## config.mk

```make
export PLATFORM = ihp-sg13g2
export DESIGN_NAME = adder_axi_master
export DESIGN_NICKNAME = d
export VERILOG_FILES = /design/src/rtl/adder_axi_master.sv
export SDC_FILE = /design/constraint.sdc
export NUM_CORES = 1
export LEC_CHECK = 0
export ABC_CLOCK_PERIOD_IN_PS = 1600
export BUFFER_PORTS_ARGS = -buffer_cell sg13g2_buf_2
export CAP_MARGIN = 20
export CORE_ASPECT_RATIO = 1.5
export CORE_MARGIN = 25
export CORE_UTILIZATION = 50
export CTS_BUF_LIST = sg13g2_buf_8
export DETAILED_ROUTE_END_ITERATION = 16
export MAX_ROUTING_LAYER = Metal4
export PLACE_DENSITY = 0.78
export RECOVER_POWER = 100
export SYNTH_ARGS = -nofsm -noshare
export SYNTH_HDL_FRONTEND = slang
export SYNTH_SLANG_ARGS = --single-unit
export TNS_END_PERCENT = 5
```

## constraint.sdc

```tcl
create_clock -name m1_axi_aclk -period 1.6 [get_ports m1_axi_aclk]
set_input_delay 0.16 -clock m1_axi_aclk [delete_from_list [all_inputs] [get_ports m1_axi_aclk]]
set_output_delay 0.16 -clock m1_axi_aclk [all_outputs]
set_load 0.03 [all_outputs]
```

## src/rtl/adder_axi_master.sv

```systemverilog
// adder_axi_master: AXI-lite master that sequences write A, write B, read sum and read overflow on the adder slave.
// Latency: with a zero-wait slave, start at edge 0 gives WR_A in cycle 1 and done in cycle 8; each phase is bounded by TIMEOUT_CYCLES.
// Backpressure: valids are held until accepted, one idle TURN cycle separates phases, and a stalled phase aborts to DONE with error.
module adder_axi_master #(
   parameter int DATA_WIDTH     = 32,
   parameter int ADDR_WIDTH     = 8,
   parameter int ADDR_A         = 0,
   parameter int ADDR_B         = 4,
   parameter int ADDR_SUM       = 8,
   parameter int ADDR_OVF       = 12,
   parameter int TIMEOUT_CYCLES = 16
) (
   input  logic                    m1_axi_aclk,
   input  logic                    m1_axi_aresetn,
   input  logic                    start,
   input  logic [DATA_WIDTH-1:0]   op_a,
   input  logic [DATA_WIDTH-1:0]   op_b,
   output logic                    busy,
   output logic                    done,
   output logic [DATA_WIDTH-1:0]   sum_out,
   output logic                    ovf_out,
   output logic                    error,
   output logic [ADDR_WIDTH-1:0]   m1_axi_awaddr,
   output logic                    m1_axi_awvalid,
   input  logic                    m1_axi_awready,
   output logic [DATA_WIDTH-1:0]   m1_axi_wdata,
   output logic [DATA_WIDTH/8:0]   m1_axi_wstrb,
   output logic                    m1_axi_wvalid,
   input  logic                    m1_axi_wready,
   input  logic                    m1_axi_bresp,
   input  logic                    m1_axi_bvalid,
   output logic                    m1_axi_bready,
   output logic [ADDR_WIDTH-1:0]   m1_axi_araddr,
   output logic                    m1_axi_arvalid,
   input  logic                    m1_axi_arready,
   input  logic [DATA_WIDTH-1:0]   m1_axi_rdata,
   input  logic                    m1_axi_rresp,
   input  logic                    m1_axi_rvalid,
   output logic                    m1_axi_rready
);

   typedef enum logic [2:0] {
      S_IDLE   = 3'd0,
      S_WR_A   = 3'd1,
      S_TURN   = 3'd2,
      S_WR_B   = 3'd3,
      S_RD_SUM = 3'd4,
      S_RD_OVF = 3'd5,
      S_DONE   = 3'd6
   } state_t;

   localparam int CW = $clog2(TIMEOUT_CYCLES + 1);

   // Phase tags: which transaction was just run, so TURN knows the successor
   localparam logic [1:0] PH_A   = 2'd0;
   localparam logic [1:0] PH_B   = 2'd1;
   localparam logic [1:0] PH_SUM = 2'd2;
   localparam logic [1:0] PH_OVF = 2'd3;

   state_t                r_state;
   logic [1:0]            r_phase;
   logic [CW-1:0]         r_cnt;
   logic [DATA_WIDTH-1:0] r_op_b;
   logic                  r_aw_done;
   logic                  r_w_done;
   logic                  r_busy;
   logic                  r_done;
   logic                  r_error;
   logic                  r_ovf;
   logic [DATA_WIDTH-1:0] r_sum;
   logic [ADDR_WIDTH-1:0] r_awaddr;
   logic [ADDR_WIDTH-1:0] r_araddr;
   logic [DATA_WIDTH-1:0] r_wdata;
   logic                  r_awvalid;
   logic                  r_wvalid;
   logic                  r_bready;
   logic                  r_arvalid;
   logic                  r_rready;

   logic w_is_wr;
   logic w_is_rd;
   logic w_aw_ok;
   logic w_w_ok;
   logic w_wr_cmpl;
   logic w_rd_cmpl;
   logic w_timeout;
   logic w_unused;

   // Read acceptance is implied by the R handshake, so arready carries no information
   assign w_unused  = m1_axi_arready;

   assign w_is_wr   = (r_state == S_WR_A) || (r_state == S_WR_B);
   assign w_is_rd   = (r_state == S_RD_SUM) || (r_state == S_RD_OVF);
   // An address/data beat counts as accepted if it was taken earlier or is being taken now
   assign w_aw_ok   = r_aw_done || (r_awvalid && m1_axi_awready);
   assign w_w_ok    = r_w_done  || (r_wvalid  && m1_axi_wready);
   assign w_wr_cmpl = w_is_wr && w_aw_ok && w_w_ok && m1_axi_bvalid && r_bready;
   assign w_rd_cmpl = w_is_rd && m1_axi_rvalid && r_rready;
   // Last waiting cycle of a phase; completion in the same cycle still wins
   assign w_timeout = (r_cnt == CW'(TIMEOUT_CYCLES - 1));

   assign busy           = r_busy;
   assign done           = r_done;
   assign sum_out        = r_sum;
   assign ovf_out        = r_ovf;
   assign error          = r_error;
   assign m1_axi_awaddr  = r_awaddr;
   assign m1_axi_awvalid = r_awvalid;
   assign m1_axi_wdata   = r_wdata;
   assign m1_axi_wstrb   = {1'b0, {(DATA_WIDTH/8){1'b1}}};
   assign m1_axi_wvalid  = r_wvalid;
   assign m1_axi_bready  = r_bready;
   assign m1_axi_araddr  = r_araddr;
   assign m1_axi_arvalid = r_arvalid;
   assign m1_axi_rready  = r_rready;

   // Command sequencer: state, handshake outputs and captured results all registered here
   always_ff @(posedge m1_axi_aclk) begin
      if (!m1_axi_aresetn) begin
         r_state   <= S_IDLE;
         r_phase   <= PH_A;
         r_cnt     <= '0;
         r_op_b    <= '0;
         r_aw_done <= 1'b0;
         r_w_done  <= 1'b0;
         r_busy    <= 1'b0;
         r_done    <= 1'b0;
         r_error   <= 1'b0;
         r_ovf     <= 1'b0;
         r_sum     <= '0;
         r_awaddr  <= '0;
         r_araddr  <= '0;
         r_wdata   <= '0;
         r_awvalid <= 1'b0;
         r_wvalid  <= 1'b0;
         r_bready  <= 1'b0;
         r_arvalid <= 1'b0;
         r_rready  <= 1'b0;
      end else begin
         r_done <= 1'b0;
         case (r_state)
            S_IDLE: begin
               if (start) begin
                  r_op_b    <= op_b;
                  r_error   <= 1'b0;
                  r_busy    <= 1'b1;
                  r_state   <= S_WR_A;
                  r_phase   <= PH_A;
                  r_awaddr  <= ADDR_WIDTH'(ADDR_A);
                  r_wdata   <= op_a;
                  r_awvalid <= 1'b1;
                  r_wvalid  <= 1'b1;
                  r_bready  <= 1'b1;
                  r_aw_done <= 1'b0;
                  r_w_done  <= 1'b0;
                  r_cnt     <= '0;
               end
            end
            S_WR_A, S_WR_B: begin
               if (w_wr_cmpl) begin
                  r_awvalid <= 1'b0;
                  r_wvalid  <= 1'b0;
                  r_bready  <= 1'b0;
                  if (!m1_axi_bresp) r_error <= 1'b1;
                  r_state   <= S_TURN;
               end else if (w_timeout) begin
                  r_awvalid <= 1'b0;
                  r_wvalid  <= 1'b0;
                  r_bready  <= 1'b0;
                  r_error   <= 1'b1;
                  r_done    <= 1'b1;
                  r_busy    <= 1'b0;
                  r_state   <= S_DONE;
               end else begin
                  r_cnt <= r_cnt + CW'(1);
                  if (r_awvalid && m1_axi_awready) begin
                     r_awvalid <= 1'b0;
                     r_aw_done <= 1'b1;
                  end
                  if (r_wvalid && m1_axi_wready) begin
                     r_wvalid <= 1'b0;
                     r_w_done <= 1'b1;
                  end
               end
            end
            S_RD_SUM, S_RD_OVF: begin
               if (w_rd_cmpl) begin
                  r_arvalid <= 1'b0;
                  r_rready  <= 1'b0;
                  if (!m1_axi_rresp) r_error <= 1'b1;
                  if (r_state == S_RD_SUM) begin
                     r_sum   <= m1_axi_rdata;
                     r_state <= S_TURN;
                  end else begin
                     r_ovf   <= m1_axi_rdata[0];
                     r_done  <= 1'b1;
                     r_busy  <= 1'b0;
                     r_state <= S_DONE;
                  end
               end else if (w_timeout) begin
                  r_arvalid <= 1'b0;
                  r_rready  <= 1'b0;
                  r_error   <= 1'b1;
                  r_done    <= 1'b1;
                  r_busy    <= 1'b0;
                  r_state   <= S_DONE;
               end else begin
                  r_cnt <= r_cnt + CW'(1);
               end
            end
            S_TURN: begin
               r_cnt <= '0;
               case (r_phase)
                  PH_A: begin
                     r_state   <= S_WR_B;
                     r_phase   <= PH_B;
                     r_awaddr  <= ADDR_WIDTH'(ADDR_B);
                     r_wdata   <= r_op_b;
                     r_awvalid <= 1'b1;
                     r_wvalid  <= 1'b1;
                     r_bready  <= 1'b1;
                     r_aw_done <= 1'b0;
                     r_w_done  <= 1'b0;
                  end
                  PH_B: begin
                     r_state   <= S_RD_SUM;
                     r_phase   <= PH_SUM;
                     r_araddr  <= ADDR_WIDTH'(ADDR_SUM);
                     r_arvalid <= 1'b1;
                     r_rready  <= 1'b1;
                  end
                  PH_SUM: begin
                     r_state   <= S_RD_OVF;
                     r_phase   <= PH_OVF;
                     r_araddr  <= ADDR_WIDTH'(ADDR_OVF);
                     r_arvalid <= 1'b1;
                     r_rready  <= 1'b1;
                  end
                  default: begin
                     r_state <= S_IDLE;
                     r_busy  <= 1'b0;
                  end
               endcase
            end
            S_DONE: begin
               r_state <= S_IDLE;
            end
            default: begin
               r_state <= S_IDLE;
            end
         endcase
      end
   end

endmodule
```

## ihp-sg13g2_excerpts/config.mk

```make
# Some lines of ihp-sg13g2/config.mk
# A value set with ?= is a default, which the design's own settings replace.
export DONT_USE_CELLS += \
sg13g2_lgcp_1 \
sg13g2_sighold \
sg13g2_slgcp_1 \
sg13g2_dfrbp_2
export MIN_ROUTING_LAYER    ?= Metal2
export MAX_ROUTING_LAYER    ?= Metal5
```

## ihp-sg13g2_excerpts/tech.lef

```lef
# Some lines of ihp-sg13g2/lef/sg13g2_tech.lef
LAYER Metal1
  TYPE ROUTING ;
  DIRECTION HORIZONTAL ;
  PITCH 0.42 ;
  WIDTH 0.16 ;
END Metal1
LAYER Metal2
  TYPE ROUTING ;
  DIRECTION VERTICAL ;
  PITCH 0.48 ;
  WIDTH 0.20 ;
END Metal2
LAYER Metal3
  TYPE ROUTING ;
  DIRECTION HORIZONTAL ;
  PITCH 0.42 ;
  WIDTH 0.20 ;
END Metal3
LAYER Metal4
  TYPE ROUTING ;
  DIRECTION VERTICAL ;
  PITCH 0.48 ;
  WIDTH 0.20 ;
END Metal4
LAYER Metal5
  TYPE ROUTING ;
  DIRECTION HORIZONTAL ;
  PITCH 0.42 ;
  WIDTH 0.20 ;
END Metal5
# Some lines of ihp-sg13g2/lef/sg13g2_stdcell.lef
SITE CoreSite
  CLASS CORE ;
  SIZE 0.48 BY 3.78 ;
END CoreSite
```

## ihp-sg13g2_excerpts/setRC.tcl

```tcl
# Some lines of ihp-sg13g2/setRC.tcl
# kohm/um and pF/um, for estimates until the routed wires are extracted.
set_layer_rc -layer Metal2 -resistance 2.53519E-03 -capacitance 1.69121E-04
set_layer_rc -layer Metal3 -resistance 1.54329E-03 -capacitance 1.82832E-04
set_layer_rc -layer Metal4 -resistance 6.31424E-04 -capacitance 1.66454E-04
set_layer_rc -layer Metal5 -resistance 6.84051E-04 -capacitance 8.57431E-05
set_wire_rc -signal -resistance 2.07259E-03 -capacitance 1.73072E-04
set_wire_rc -clock -resistance 2.48603E-03 -capacitance 1.44812E-04
```

## ihp-sg13g2_excerpts/cells.lib

```liberty
/* Excerpt of the cell library that the flow read, with its values unchanged. Cells: for some kinds
   of gate, the type with the most instances after synthesis of the first run. Some cells of the
   worst setup path after layout of the first run are included. Some of that path's arcs have their
   delay table, with only the index points near the path's slews and loads. Of an arc's conditions,
   only those that set its delay on the path are kept. Other cells, attributes and tables are
   omitted. */
/* ihp-sg13g2/lib/sg13g2_stdcell_typ_1p20V_25C.lib */
library (sg13g2_stdcell_typ_1p20V_25C) {
  delay_model : table_lookup;
  capacitive_load_unit (1,pf);
  leakage_power_unit : "1pW";
  time_unit : "1ns";
  voltage_unit : "1V";
  input_threshold_pct_fall : 50;
  input_threshold_pct_rise : 50;
  nom_temperature : 25;
  nom_voltage : 1.2;
  output_threshold_pct_fall : 50;
  output_threshold_pct_rise : 50;
  slew_lower_threshold_pct_fall : 20;
  slew_lower_threshold_pct_rise : 20;
  slew_upper_threshold_pct_fall : 80;
  slew_upper_threshold_pct_rise : 80;
  operating_conditions (sg13g2_stdcell_typ_1p20V_25C) {
    process : 1;
    temperature : 25;
    voltage : 1.2;
  }
  lu_table_template (TIMING_DELAY_7x7ds1) {
    variable_1 : input_net_transition;
    variable_2 : total_output_net_capacitance;
  }
  cell (sg13g2_and2_1) {
    area : 9.072;
    pin (X) {
      direction : "output";
      function : "(A*B)";
      timing () {
        related_pin : "B";
        timing_sense : positive_unate;
        timing_type : combinational;
        cell_rise (TIMING_DELAY_7x7ds1) {
          index_1 ("0.0186, 0.0966");
          index_2 ("0.001, 0.0234");
          values ( \
            "0.0708644, 0.139707", \
            "0.101782, 0.171414" \
          );
        }
      }
    }
    pin (A) {
      direction : "input";
      capacitance : 0.00254256;
    }
    pin (B) {
      direction : "input";
      capacitance : 0.00253612;
    }
  }
  cell (sg13g2_dfrbpq_1) {
    area : 48.9888;
    cell_leakage_power : 510.516;
    pin (Q) {
      direction : "output";
      function : "IQ";
      timing () {
        related_pin : "CLK";
        timing_sense : non_unate;
        timing_type : rising_edge;
        cell_fall (TIMING_DELAY_7x7ds1) {
          index_1 ("0.0186, 0.0966");
          index_2 ("0.001, 0.0234, 0.039");
          values ( \
            "0.154285, 0.209118, 0.243731", \
            "0.191894, 0.246853, 0.281603" \
          );
        }
      }
    }
    pin (CLK) {
      direction : "input";
      capacitance : 0.00276968;
    }
    pin (D) {
      direction : "input";
      capacitance : 0.00141962;
    }
    pin (RESET_B) {
      direction : "input";
      capacitance : 0.00508666;
    }
    ff (IQ,IQN) {
      clear : "RESET_B'";
      clocked_on : "CLK";
      next_state : "D";
    }
  }
  cell (sg13g2_mux2_1) {
    area : 18.144;
    cell_leakage_power : 246.339;
    pin (X) {
      direction : "output";
      function : "(!S*A0)+(S*A1)";
      timing () {
        related_pin : "S";
        timing_sense : negative_unate;
        timing_type : combinational;
        when : "(A0 * !A1)";
        cell_rise (TIMING_DELAY_7x7ds1) {
          index_1 ("0.0966, 0.174");
          index_2 ("0.001, 0.0234");
          values ( \
            "0.148863, 0.218209", \
            "0.169573, 0.238893" \
          );
        }
      }
    }
    pin (A0) {
      direction : "input";
      capacitance : 0.00278055;
    }
    pin (A1) {
      direction : "input";
      capacitance : 0.00288461;
    }
    pin (S) {
      direction : "input";
      capacitance : 0.00505031;
    }
  }
  cell (sg13g2_nand2_1) {
    area : 7.2576;
    cell_leakage_power : 81.2456;
    pin (Y) {
      direction : "output";
      function : "!(A*B)";
      timing () {
        related_pin : "B";
        timing_sense : negative_unate;
        timing_type : combinational;
        cell_fall (TIMING_DELAY_7x7ds1) {
          index_1 ("0.174, 0.3294");
          index_2 ("0.039, 0.0648, 0.108");
          values ( \
            "0.264002, 0.370969, 0.547623", \
            "0.323694, 0.43819, 0.618674" \
          );
        }
      }
    }
    pin (A) {
      direction : "input";
      capacitance : 0.00288593;
    }
    pin (B) {
      direction : "input";
      capacitance : 0.00297812;
    }
  }
  cell (sg13g2_nor3_1) {
    area : 9.072;
    pin (Y) {
      direction : "output";
      function : "!(A+B+C)";
      timing () {
        related_pin : "B";
        timing_sense : negative_unate;
        timing_type : combinational;
        cell_rise (TIMING_DELAY_7x7ds1) {
          index_1 ("0.0186, 0.0966");
          index_2 ("0.001, 0.0234");
          values ( \
            "0.0713288, 0.270165", \
            "0.0964829, 0.298894" \
          );
        }
      }
    }
    pin (A) {
      direction : "input";
      capacitance : 0.00301098;
    }
    pin (B) {
      direction : "input";
      capacitance : 0.00302226;
    }
    pin (C) {
      direction : "input";
      capacitance : 0.00289876;
    }
  }
}
```

# == Use of the excerpt's cells after synthesis of the first run ==
# synth_cells_by_type
lib_cell,count,total_area_um2
dfrbpq_1,119,5829.7
mux2_1,66,1197.5
nand2_1,49,355.6
nor3_1,40,362.9
and2_1,37,335.7
other types (28),297,3060.8
total,608,11142.1

# == Cell delays on the worst setup path of the routed design of the first run ==
# With extracted wires. A load is pins plus wire; the timer also models wire resistance, so a delay can differ from the table's value at that load.
# layout_path_start
kind,register to register
launch_clock_arrival_ns,0.2948
# layout_path_arcs
lib_cell,arc,edge_in_out,wire_delay_in_ns,in_slew_ns,output_load_pF,arc_delay_ns,out_arrival_ns
dfrbpq_1,CLK to Q,rise to fall,0.0000,0.0235,0.0268,0.2188,0.5136
nor3_1,B to Y,fall to rise,0.0001,0.0876,0.0140,0.2106,0.7244
nand2_1,B to Y,rise to fall,0.0002,0.2088,0.0514,0.3291,1.0536
buf_1,A to X,fall to fall,0.0005,0.3048,0.0538,0.2572,1.3113
mux2_1,S to X,fall to rise,0.0009,0.1723,0.0070,0.1876,1.4998
and2_1,B to X,rise to rise,0.0001,0.0458,0.0038,0.0902,1.5901
# layout_path_end
t_arrival_ns,1.5901
required_ns,1.7791
path_slack_ns,0.1890

==> results by group, run 1 <==
Timing
  • Pins over their slew limit: 0
  • Final hold violations: 0
  • RSZ-0062 raised after global routing: false
  • Relative slew margins: 0.878
  • F_max: 709 MHz
  • Max-fanout violation count: 1
  • Setup TNS: 0 ns
  • Final min period: 1.41 ns
  • Final period utilization: 0.882
  • Worst setup margin: 0.189 ns
  • Clock Skew: 0.00685 ns
  • Slew @ Worst Pin: 0.305 ns
  • Worst hold slack: 0.0329 ns
  • Endpoints failing setup: 0

Final layout
  • Layout Cells excl Fill: 982
  • Leading cell types in the layout, fill and taps excluded: buf_1, tiehi, dfrbpq_1
  • Share of layout cells above drive strength 1: 0.209
  • Core Util, Final: 0.671
  • Layout Area Growth over Synthesis: 30.0%
  • ANT cells: 0
  • Fin area: 14500 um2
  • Final nets: 1081
  • Most common cell after layout, fill and taps aside: buf_1
  • Fillers: 1112

Drt
  • Starting DRC count in detailed routing: 210
  • 1st-pass router iterations: 4
  • Routed len/inst: 24.8 um
  • Routed vias: 4896
  • Final wirelength: 24400 um
  • Via-per-instance ratio: 4.99
  • Remaining antenna violation count after routing: 0
  • Residual DRC: 0

Setup path
  • Cell Chain, Critical Path: nor3_1, nand2_1, buf_1, mux2_1, and2_1
  • Critical Path Source Type: flop
  • Crit. End Element: flop
  • Worst Setup Path Type: reg2reg
  • CP required: 1.78 ns
  • Slowest cell delay on critical path: 0.33 ns
  • Crit path max-delay cell type: nand2_1
  • Worst Path Arrival: 1.59 ns
  • Crit-path max FO: 8

Pwr
  • Clock power share: 0.386
  • Sequential Power Share: 0.510
  • Internal Power: 6.92 mW
  • Sw power: 1.60 mW
  • Power per Cell Area: 588 nW/um2
  • Switch share: 0.188
  • Combinational share of power: 0.105
  • Maximum vdd drop: 9180 uV
  • Pleak: 522 nW
  • Total power: 8.52 mW

Global routing
  • GRT Overall Usage: 0.113
  • Gr ovfl total: 0
  • Initial antenna violation count: 0
  • Vias in the first global route: 5302
  • Largest net degree at the start of global routing: 17
  • First-pass GRT wire length: 36800 um

Run status
  • Failing checks: fanout limit
  • Status: finished with violations

Floorplan
  • Die Y: 233 um
  • Well Taps: 0
  • Io pins: 200
  • Core ar.: 21600 um2
  • Chip width: 172 um
  • Cell row count: 47
  • Die area: 40000 um2
  • Initial Utilization: 0.516

Yosys
  • Netlist cell types: 33
  • Netlist Area Pre-Place: 11100 um2
  • Synth Warn #: 1
  • Ys flop type: dfrbpq_1
  • Seq/Total Area, Yosys: 0.523
  • #FFs+latches synth: 119
  • Syn_area_per_cell: 18.3 um2
  • Syn Inst Count: 608

Clocking
  • CTS tree: built
  • Post-CTS setup buffer count: 0
  • Number of buffers created by CTS: 49
  • Deepest clock path buffer count: 3
  • Post-CTS Hold Buffers: 0
  • Root buf cell: buf_8
  • H-tree Lvls: 5
  • Clock slew at reported path FFs: 0.02 ns
  • Clk sinks: 119
  • Post-CTS sizing: 0
  • Worst skew pair latency: 0.30 ns

Placement
  • DP Worst Slack: 0.213 ns
  • Placer Congestion: 0.692
  • Placed Area: 13500 um2
  • Cells after DPL: 924
  • IO Port Bufs: 180
  • DP Wirelength: 19700 um

Min path
  • Hold Crit Class: in2reg

Flow run
  • Max-cap violations: 0
## cell usage after synthesis, types with 2 or more instances
library cell / number / area share
buf_8: 11 / 0.023
nand2b_1: 4 / 0.0033
a221oi_1: 2 / 0.0026
nor2_1: 42 / 0.027
nand4_1: 2 / 0.0020
nand2_1: 49 / 0.032
a21oi_2: 30 / 0.039
or4_1: 3 / 0.0039
nor3_1: 40 / 0.033
nand2_2: 31 / 0.030
nand3_1: 9 / 0.0073
a22oi_1: 3 / 0.0029
nor4_1: 2 / 0.0020
inv_1: 7 / 0.0034
nor3_2: 2 / 0.0029
buf_4: 10 / 0.013
and2_1: 37 / 0.030
nor2b_1: 38 / 0.031
buf_1: 33 / 0.021
a21o_1: 2 / 0.0023
dfrbpq_1: 119 / 0.52
mux2_1: 66 / 0.11
a21oi_1: 24 / 0.020
buf_2: 14 / 0.011
o21ai_1: 18 / 0.015
nor2_2: 3 / 0.0029
## path summary, 6_finish.rpt
path | startpoint | slack, ns | to | cells past startpoint
worst max-delay path | r_state[1] | 0.19 | r_op_b[27] | 5
worst min-delay path | m1_axi_rdata[23] | 0.03 | sum_out[23] | 3
worst max register to register | r_state[1] | 0.19 | r_op_b[27] | 5
worst min register to register | r_cnt[4] | 0.27 | r_cnt[4] | 2
## logic make-up (layout without fill, tap and decap cells)
| group | count (synthesis) | in the layout | synth area share |
|---|---|---|---|
| simple gates | 266 | 266 | 0.213 |
| flops | 119 | 119 | 0.523 |
| compound gates | 79 | 79 | 0.0811 |
| buf+inv | 75 | 314 | 0.0726 |
| mux | 66 | 66 | 0.107 |
| other cells | 2 | 137 | 0.00130 |
| xor+xnor | 1 | 1 | 0.00130 |
## flip-flops by register name, indices dropped and copies added (netlist names), 2 cells and up
register,cells
m1_axi_wdata,32
r_op_b,32
r_cnt,5
sum_out,32
r_phase,2
m1_axi_araddr,2
r_state,3
## metal layers
| metal | up-vias | wire length, um | GRT usage | part of all wire |
|---|---|---|---|---|
| Metal1 | 2729 | - | - | - |
| Metal5 | - | 0 | - | 0 |
| Metal2 | 2089 | 13000 | 0.208 | 0.54 |
| Metal3 | 78 | 10900 | 0.127 | 0.45 |
| Metal4 | 0 | 445 | 0 | 0.018 |
## power groups by stage
stage | clock network (mW) | logic (mW) | registers (mW)
after floorplan | 0 | 0.563 | 4.46
after global placement | 0 | 0.908 | 4.37
after detailed placement | 0 | 0.921 | 4.37
after CTS | 3.32 | 0.931 | 4.34
after global routing | 3.48 | 0.983 | 4.35
final | 3.29 | 0.892 | 4.34
## cell type report
class	count	area (um2)	share of cell area
inverters	7	38.1	0.00263
multi-input cells	412	4400	0.304
flip-flops and latches	119	5830	0.403
tie cells	137	994	0.0687
clock buffers	49	1160	0.0798
clock inverters	9	49.0	0.00338
repair buffers	249	2020	0.139
## worst max-delay path, delay by kind of cell (launching register included)
kind	cells	cell delay (ns)
buffers and inverters	1	0.26
flip-flops	1	0.22
multiplexers	1	0.19
AND/OR/NAND/NOR	3	0.63
No activity file was read; power rests on OpenSTA's default activity.
==> inputs of run 2 (changes only) <==
--- a/config.mk
+++ b/config.mk
@@ -10,11 +10,10 @@
 export CAP_MARGIN = 20
 export CORE_ASPECT_RATIO = 1.5
 export CORE_MARGIN = 25
-export CORE_UTILIZATION = 50
+export CORE_UTILIZATION = 40
 export CTS_BUF_LIST = sg13g2_buf_8
 export DETAILED_ROUTE_END_ITERATION = 16
 export MAX_ROUTING_LAYER = Metal4
-export PLACE_DENSITY = 0.78
 export RECOVER_POWER = 100
 export SYNTH_ARGS = -nofsm -noshare
 export SYNTH_HDL_FRONTEND = slang
==> results by group, run 2 (synthesis gave the netlist of run 1 again) <==
Timing
  • RSZ-0062 raised after global routing: false
  • Final period utilization: 0.841 (-0.0410)
  • Relative slew margins: 0.877 (-0.00194)
  • Pins over their slew limit: 0 (unchanged)
  • Final min period: 1.35 ns (-0.0657 ns)
  • Final hold violations: 0 (unchanged)
  • Worst hold slack: 0.0337 ns (+0.000873 ns)
  • Setup TNS: 0 ns (unchanged)
  • Clock Skew: 0.00526 ns (-0.00159 ns)
  • Max-fanout violation count: 1 (unchanged)
  • Endpoints failing setup: 0 (unchanged)
  • F_max: 743 MHz (+4.9%)
  • Worst setup margin: 0.255 ns (+0.0657 ns)
  • Slew @ Worst Pin: 0.310 ns (+0.00486 ns)

Pwr
  • Sw power: 1.61 mW (+0.97%)
  • Power per Cell Area: 588 nW/um2 (about the same)
  • Switch share: 0.189 (+0.00117)
  • Combinational share of power: 0.106 (about the same)
  • Sequential Power Share: 0.508 (-0.002)
  • Internal Power: 6.93 mW (+0.19%)
  • Maximum vdd drop: 7160 uV (-22%)
  • Clock power share: 0.387 (about the same)
  • Pleak: 852 nW (+63%)

Drt
  • 1st-pass router iterations: 6 (+2)
  • Metal3 routed WL: 11500 um (+6.0%)
  • Residual DRC: 0 (unchanged)
  • Routed len/inst: 25.0 um (+0.74%)
  • Routed length on Metal4: 270 um (-39%)
  • Via-per-instance ratio: 4.84 (-2.8%)
  • Routed length on Metal2: 12700 um (-2.7%)
  • Routed vias: 4747 (-3.0%)
  • Remaining antenna violation count after routing: 0 (unchanged)
  • Final wirelength: 24500 um (+0.54%)
  • Starting DRC count in detailed routing: 203 (-3.3%)

Placement
  • Placer Congestion: 0.722 (+4.3%)
  • IO Port Bufs: 180 (unchanged)
  • DP Worst Slack: 0.234 ns (+0.0203 ns)
  • DP Wirelength: 20000 um (+1.3%)
  • Cells after DPL: 922 (-0.22%)

Setup path
  • Worst Setup Path Type: reg2reg
  • Crit-path max FO: 8 (unchanged)
  • Cell Chain, Critical Path: buf_1, nor2b_2, nand2_1, nor2_2, buf_1, nand2_1, a21oi_2
  • CP required: 1.76 ns (-0.02 ns)
  • Crit. End Element: flop
  • Worst Path Arrival: 1.51 ns (-0.08 ns)
  • Slowest cell delay on critical path: 0.22 ns (-0.11 ns)
  • Crit path max-delay cell type: dfrbpq_1
  • Critical Path Source Type: flop

Floorplan
  • Die Y: 254 um (+9.3%)
  • Core ar.: 27100 um2 (+26%)
  • Die area: 47400 um2 (+18%)
  • Io pins: 200 (unchanged)
  • Cell row count: 53 (+13%)
  • Chip width: 186 um (+8.4%)
  • Well Taps: 0 (unchanged)
  • Initial Utilization: 0.411 (-0.106)

Final layout
  • ANT cells: 0 (unchanged)
  • Final nets: 1079 (-0.19%)
  • Leading cell types in the layout, fill and taps excluded: buf_1, tiehi, dfrbpq_1
  • Total area of sequential cells: 5830 um2 (unchanged)
  • Fillers: 1630 (+47%)
  • Layout Area Growth over Synthesis: 30.4%
  • Layout Cells excl Fill: 980 (-0.20%)
  • Share of layout cells above drive strength 1: 0.210 (+0.00145)
  • Most common cell after layout, fill and taps aside: buf_1
  • Area of the multi-input gates: 4390 um2 (-0.12%)

Global routing
  • Largest net degree at the start of global routing: 17 (unchanged)
  • GRT Overall Usage: 0.0961 (-0.0166)
  • Vias in the first global route: 5206 (-1.8%)
  • First-pass GRT wire length: 36700 um (-0.43%)
  • Initial antenna violation count: 0 (unchanged)
  • Gr ovfl total: 0 (unchanged)

Run status
  • Status: finished with violations
  • Failing checks: fanout limit

Clocking
  • Clock slew at reported path FFs: 0.02 ns (about the same)
  • H-tree Lvls: 5 (unchanged)
  • Post-CTS Hold Buffers: 0 (unchanged)
  • CTS tree: built
  • Deepest clock path buffer count: 3 (unchanged)
  • Clk sinks: 119 (unchanged)
  • Post-CTS setup buffer count: 0 (unchanged)
  • Post-CTS sizing: 0 (unchanged)
  • Worst skew pair latency: 0.30 ns (about the same)
  • Number of buffers created by CTS: 49 (unchanged)
  • Root buf cell: buf_8

Min path
  • Hold Crit Class: in2reg

Flow run
  • Max-cap violations: 0 (unchanged)
[run 2: cell types whose count changed in the layout (fill, tap and decap cells not counted), moves of 2 or more]
| cell | before | now |
|---|---|---|
| buf_4 | 0 | 2 |
| buf_1 | 142 | 135 |
| nand2_2 | 17 | 12 |
| nand2_1 | 63 | 68 |
| buf_8 | 50 | 53 |
[run 2: through the flow]
step	instance area, um2	power [mW]	util
CTS	14800	8.65	0.545
global placement	13600	5.30	0.500
finish	14500	8.55	0.536
global route	14500	8.87	0.536
floorplan	12100	5.02	-
detailed placement	13600	5.31	0.500
[run 2: per-layer routing]
layer | part of all wire | GRT usage
Metal2 | 0.52 | 0.166
Metal3 | 0.47 | 0.117
Metal4 | 0.011 | 0
Metal5 | 0 | -
[run 2: final timing paths]
check | from | to | slack (ns) | cells after the start
min reg2reg | r_cnt[4] | r_cnt[4] | 0.27 | 2
max reg2reg | r_state[1] | sum_out[19] | 0.25 | 7
max | r_state[1] | sum_out[19] | 0.25 | 7
min | m1_axi_rdata[31] | sum_out[31] | 0.03 | 3
[run 2: final cells by class]
type / count / share of cell area
clock inverter: 9 / 0.00337
timing repair buffer: 247 / 0.142
inverter: 7 / 0.00262
clock buffer: 49 / 0.0796
multi-input combinational: 412 / 0.302
tie: 137 / 0.0685
sequential: 119 / 0.401
[run 2: power groups by stage]
stage	Combinational, mW	Clock [mW]	Sequential, mW
floorplan	0.563	0	4.46
global placement	0.929	0	4.37
detailed placement	0.932	0	4.37
CTS	0.939	3.37	4.34
global route	0.996	3.52	4.35
finish	0.903	3.30	4.34
[run 2: critical path: cells and delay by family, from the launching register on]
| family | cells | cell delay [ns] |
|---|---|---|
| AOI/OAI and AO/OA | 1 | 0.07 |
| buffers and inverters | 2 | 0.33 |
| DFF | 1 | 0.22 |
| and+or+nand+nor | 4 | 0.59 |
==> inputs of run 3 (changes only) <==
--- a/config.mk
+++ b/config.mk
@@ -5,7 +5,7 @@
 export SDC_FILE = /design/constraint.sdc
 export NUM_CORES = 1
 export LEC_CHECK = 0
-export ABC_CLOCK_PERIOD_IN_PS = 1600
+export ABC_CLOCK_PERIOD_IN_PS = 1380
 export BUFFER_PORTS_ARGS = -buffer_cell sg13g2_buf_2
 export CAP_MARGIN = 20
 export CORE_ASPECT_RATIO = 1.5
==> constraint.sdc (replaced) <==
create_clock -name m1_axi_aclk -period 1.38 [get_ports m1_axi_aclk]
set_input_delay 0.138 -clock m1_axi_aclk [delete_from_list [all_inputs] [get_ports m1_axi_aclk]]
set_output_delay 0.138 -clock m1_axi_aclk [all_outputs]
set_load 0.03 [all_outputs]
==> results by group, run 3 (synthesis gave the netlist of run 1 again) <==
Setup path
  • Slowest cell delay on critical path: 0.24 ns (+0.02 ns)
  • Crit-path max FO: 8 (unchanged)
  • Worst Path Arrival: 1.48 ns (-0.03 ns)
  • Cell Chain, Critical Path: buf_2, nor2b_1, o21ai_1, buf_8, buf_1, buf_2, nor2b_1, nor3_1
  • CP required: 1.55 ns (-0.21 ns)
  • Crit path max-delay cell type: dfrbpq_1
  • Crit. End Element: flop
  • Critical Path Source Type: flop
  • Worst Setup Path Type: reg2reg

Timing
  • Endpoints failing setup: 0 (unchanged)
  • Final min period: 1.30 ns (-0.0420 ns)
  • Final hold violations: 0 (unchanged)
  • Final period utilization: 0.944 (+0.104)
  • RSZ-0062 raised after global routing: true
  • F_max: 767 MHz (+3.2%)
  • Clock Skew: 0.00875 ns (+0.00349 ns)
  • Relative slew margins: 0.867 (-0.00983)
  • Worst setup margin: 0.0766 ns (-0.178 ns)
  • Slew @ Worst Pin: 0.334 ns (+0.0246 ns)
  • Pins over their slew limit: 0 (unchanged)
  • Max-fanout violation count: 1 (unchanged)

Final layout
  • Layout Cells excl Fill: 1011 (+3.2%)
  • Layout Area Growth over Synthesis: 36.2%
  • Final nets: 1110 (+2.9%)
  • Core Util, Final: 0.560 (+0.0240)
  • Fin area: 15200 um2 (+4.5%)
  • ANT cells: 0 (unchanged)
  • Leading cell types in the layout, fill and taps excluded: tiehi, buf_2, dfrbpq_1
  • Share of layout cells above drive strength 1: 0.246 (+0.0361)
  • Fillers: 1524 (-6.5%)
  • Most common cell after layout, fill and taps aside: tiehi

Run status
  • Status: finished with violations
  • Failing checks: fanout limit

Floorplan
  • Io pins: 200 (unchanged)
  • Die Y: 254 um (unchanged)
  • Initial Utilization: 0.411 (unchanged)
  • Cell row count: 53 (unchanged)
  • Core ar.: 27100 um2 (unchanged)
  • Die area: 47400 um2 (unchanged)
  • Chip width: 186 um (unchanged)
  • Well Taps: 0 (unchanged)

Placement
  • DP Worst Slack: 0.0843 ns (-0.149 ns)
  • DP Wirelength: 20100 um (+0.48%)
  • Placer Congestion: 0.732 (+1.4%)
  • Placed Area: 13600 um2 (+0.31%)
  • IO Port Bufs: 180 (unchanged)
  • Cells after DPL: 923 (+0.11%)

Drt
  • Remaining antenna violation count after routing: 0 (unchanged)
  • Routed vias: 4995 (+5.2%)
  • Routed len/inst: 24.9 um (-0.50%)
  • Final wirelength: 25200 um (+2.6%)
  • 1st-pass router iterations: 4 (-2)
  • Starting DRC count in detailed routing: 184 (-9.4%)
  • Residual DRC: 0 (unchanged)
  • Via-per-instance ratio: 4.94 (+2.0%)

Clocking
  • Clock slew at reported path FFs: 0.02 ns (about the same)
  • Clk sinks: 119 (unchanged)
  • CTS tree: built
  • Root buf cell: buf_8
  • Post-CTS setup buffer count: 0 (unchanged)
  • Worst skew pair latency: 0.30 ns (about the same)
  • H-tree Lvls: 5 (unchanged)
  • Deepest clock path buffer count: 3 (unchanged)
  • Number of buffers created by CTS: 49 (unchanged)

Global routing
  • First-pass GRT wire length: 37800 um (+3.1%)
  • Initial antenna violation count: 0 (unchanged)
  • Vias in the first global route: 5500 (+5.6%)
  • Largest net degree at the start of global routing: 17 (unchanged)
  • Gr ovfl total: 0 (unchanged)
  • GRT Overall Usage: 0.0991 (+0.00298)

Pwr
  • Pleak: 839 nW (-1.4%)
  • Maximum vdd drop: 8010 uV (+12%)
  • Power per Cell Area: 656 nW/um2 (+12%)

Min path
  • Hold Crit Class: in2reg

Flow run
  • Max-cap violations: 0 (unchanged)
-- run 3: layout make-up --
type	count	area [um2]	area share
multi-input cells	412	4490	0.296
tie cells	137	994	0.0655
clock buffers	49	1160	0.0762
flip-flops and latches	119	5830	0.384
inverters	7	38.1	0.00251
clock inverters	9	49.0	0.00323
repair buffers	278	2610	0.172
-- run 3: metal layers --
layer   global-route usage  up-vias  routed length, um
Metal1                   -     2771                  -
Metal4                   0        0                372
Metal5                   -        -                  0
Metal2               0.174     2164              13300
Metal3               0.119       60              11500
-- run 3: report_power, final --
| part | switching, mW | internal (mW) |
|---|---|---|
| Clock | 1.20 | 2.61 |
| Sequential | 0.0706 | 4.96 |
| Combinational | 0.592 | 0.525 |
-- run 3: path summary, 6_finish.rpt --
path	end	startpoint	cells past startpoint	slack [ns]
worst min-delay path	sum_out[0]	m1_axi_rdata[0]	3	0.02
worst max-delay path	m1_axi_wdata[24]	r_state[1]	8	0.08
worst max register to register	m1_axi_wdata[24]	r_state[1]	8	0.08
worst min register to register	r_cnt[4]	r_cnt[4]	2	0.27
-- run 3: stage by stage --
stage / hold WS (ns) / setup TNS, ns / total power [mW]
after floorplan: 0.237 / 0 / 5.82
after global placement: 0.257 / 0 / 6.14
after detailed placement: 0.268 / 0 / 6.15
after CTS: 0.00440 / 0 / 10.1
after global routing: 0.00729 / -0.212 / 10.3
final: 0.0244 / 0 / 9.96
-- run 3: worst max-delay path: cells and delay by family (launching register included) --
family | cells | cell delay [ns]
AO/OA/AOI/OAI | 1 | 0.16
buffers and inverters | 4 | 0.58
flip-flops | 1 | 0.24
AND/OR/NAND/NOR | 3 | 0.21
-- run 3: timing repair --
item | 4_1_cts | 5_1_grt
hold endpoints to repair | 30 | 0
setup endpoints to repair | 0 | 12
hold buffers | 30 | 0
gates resized for setup | 0 | 1
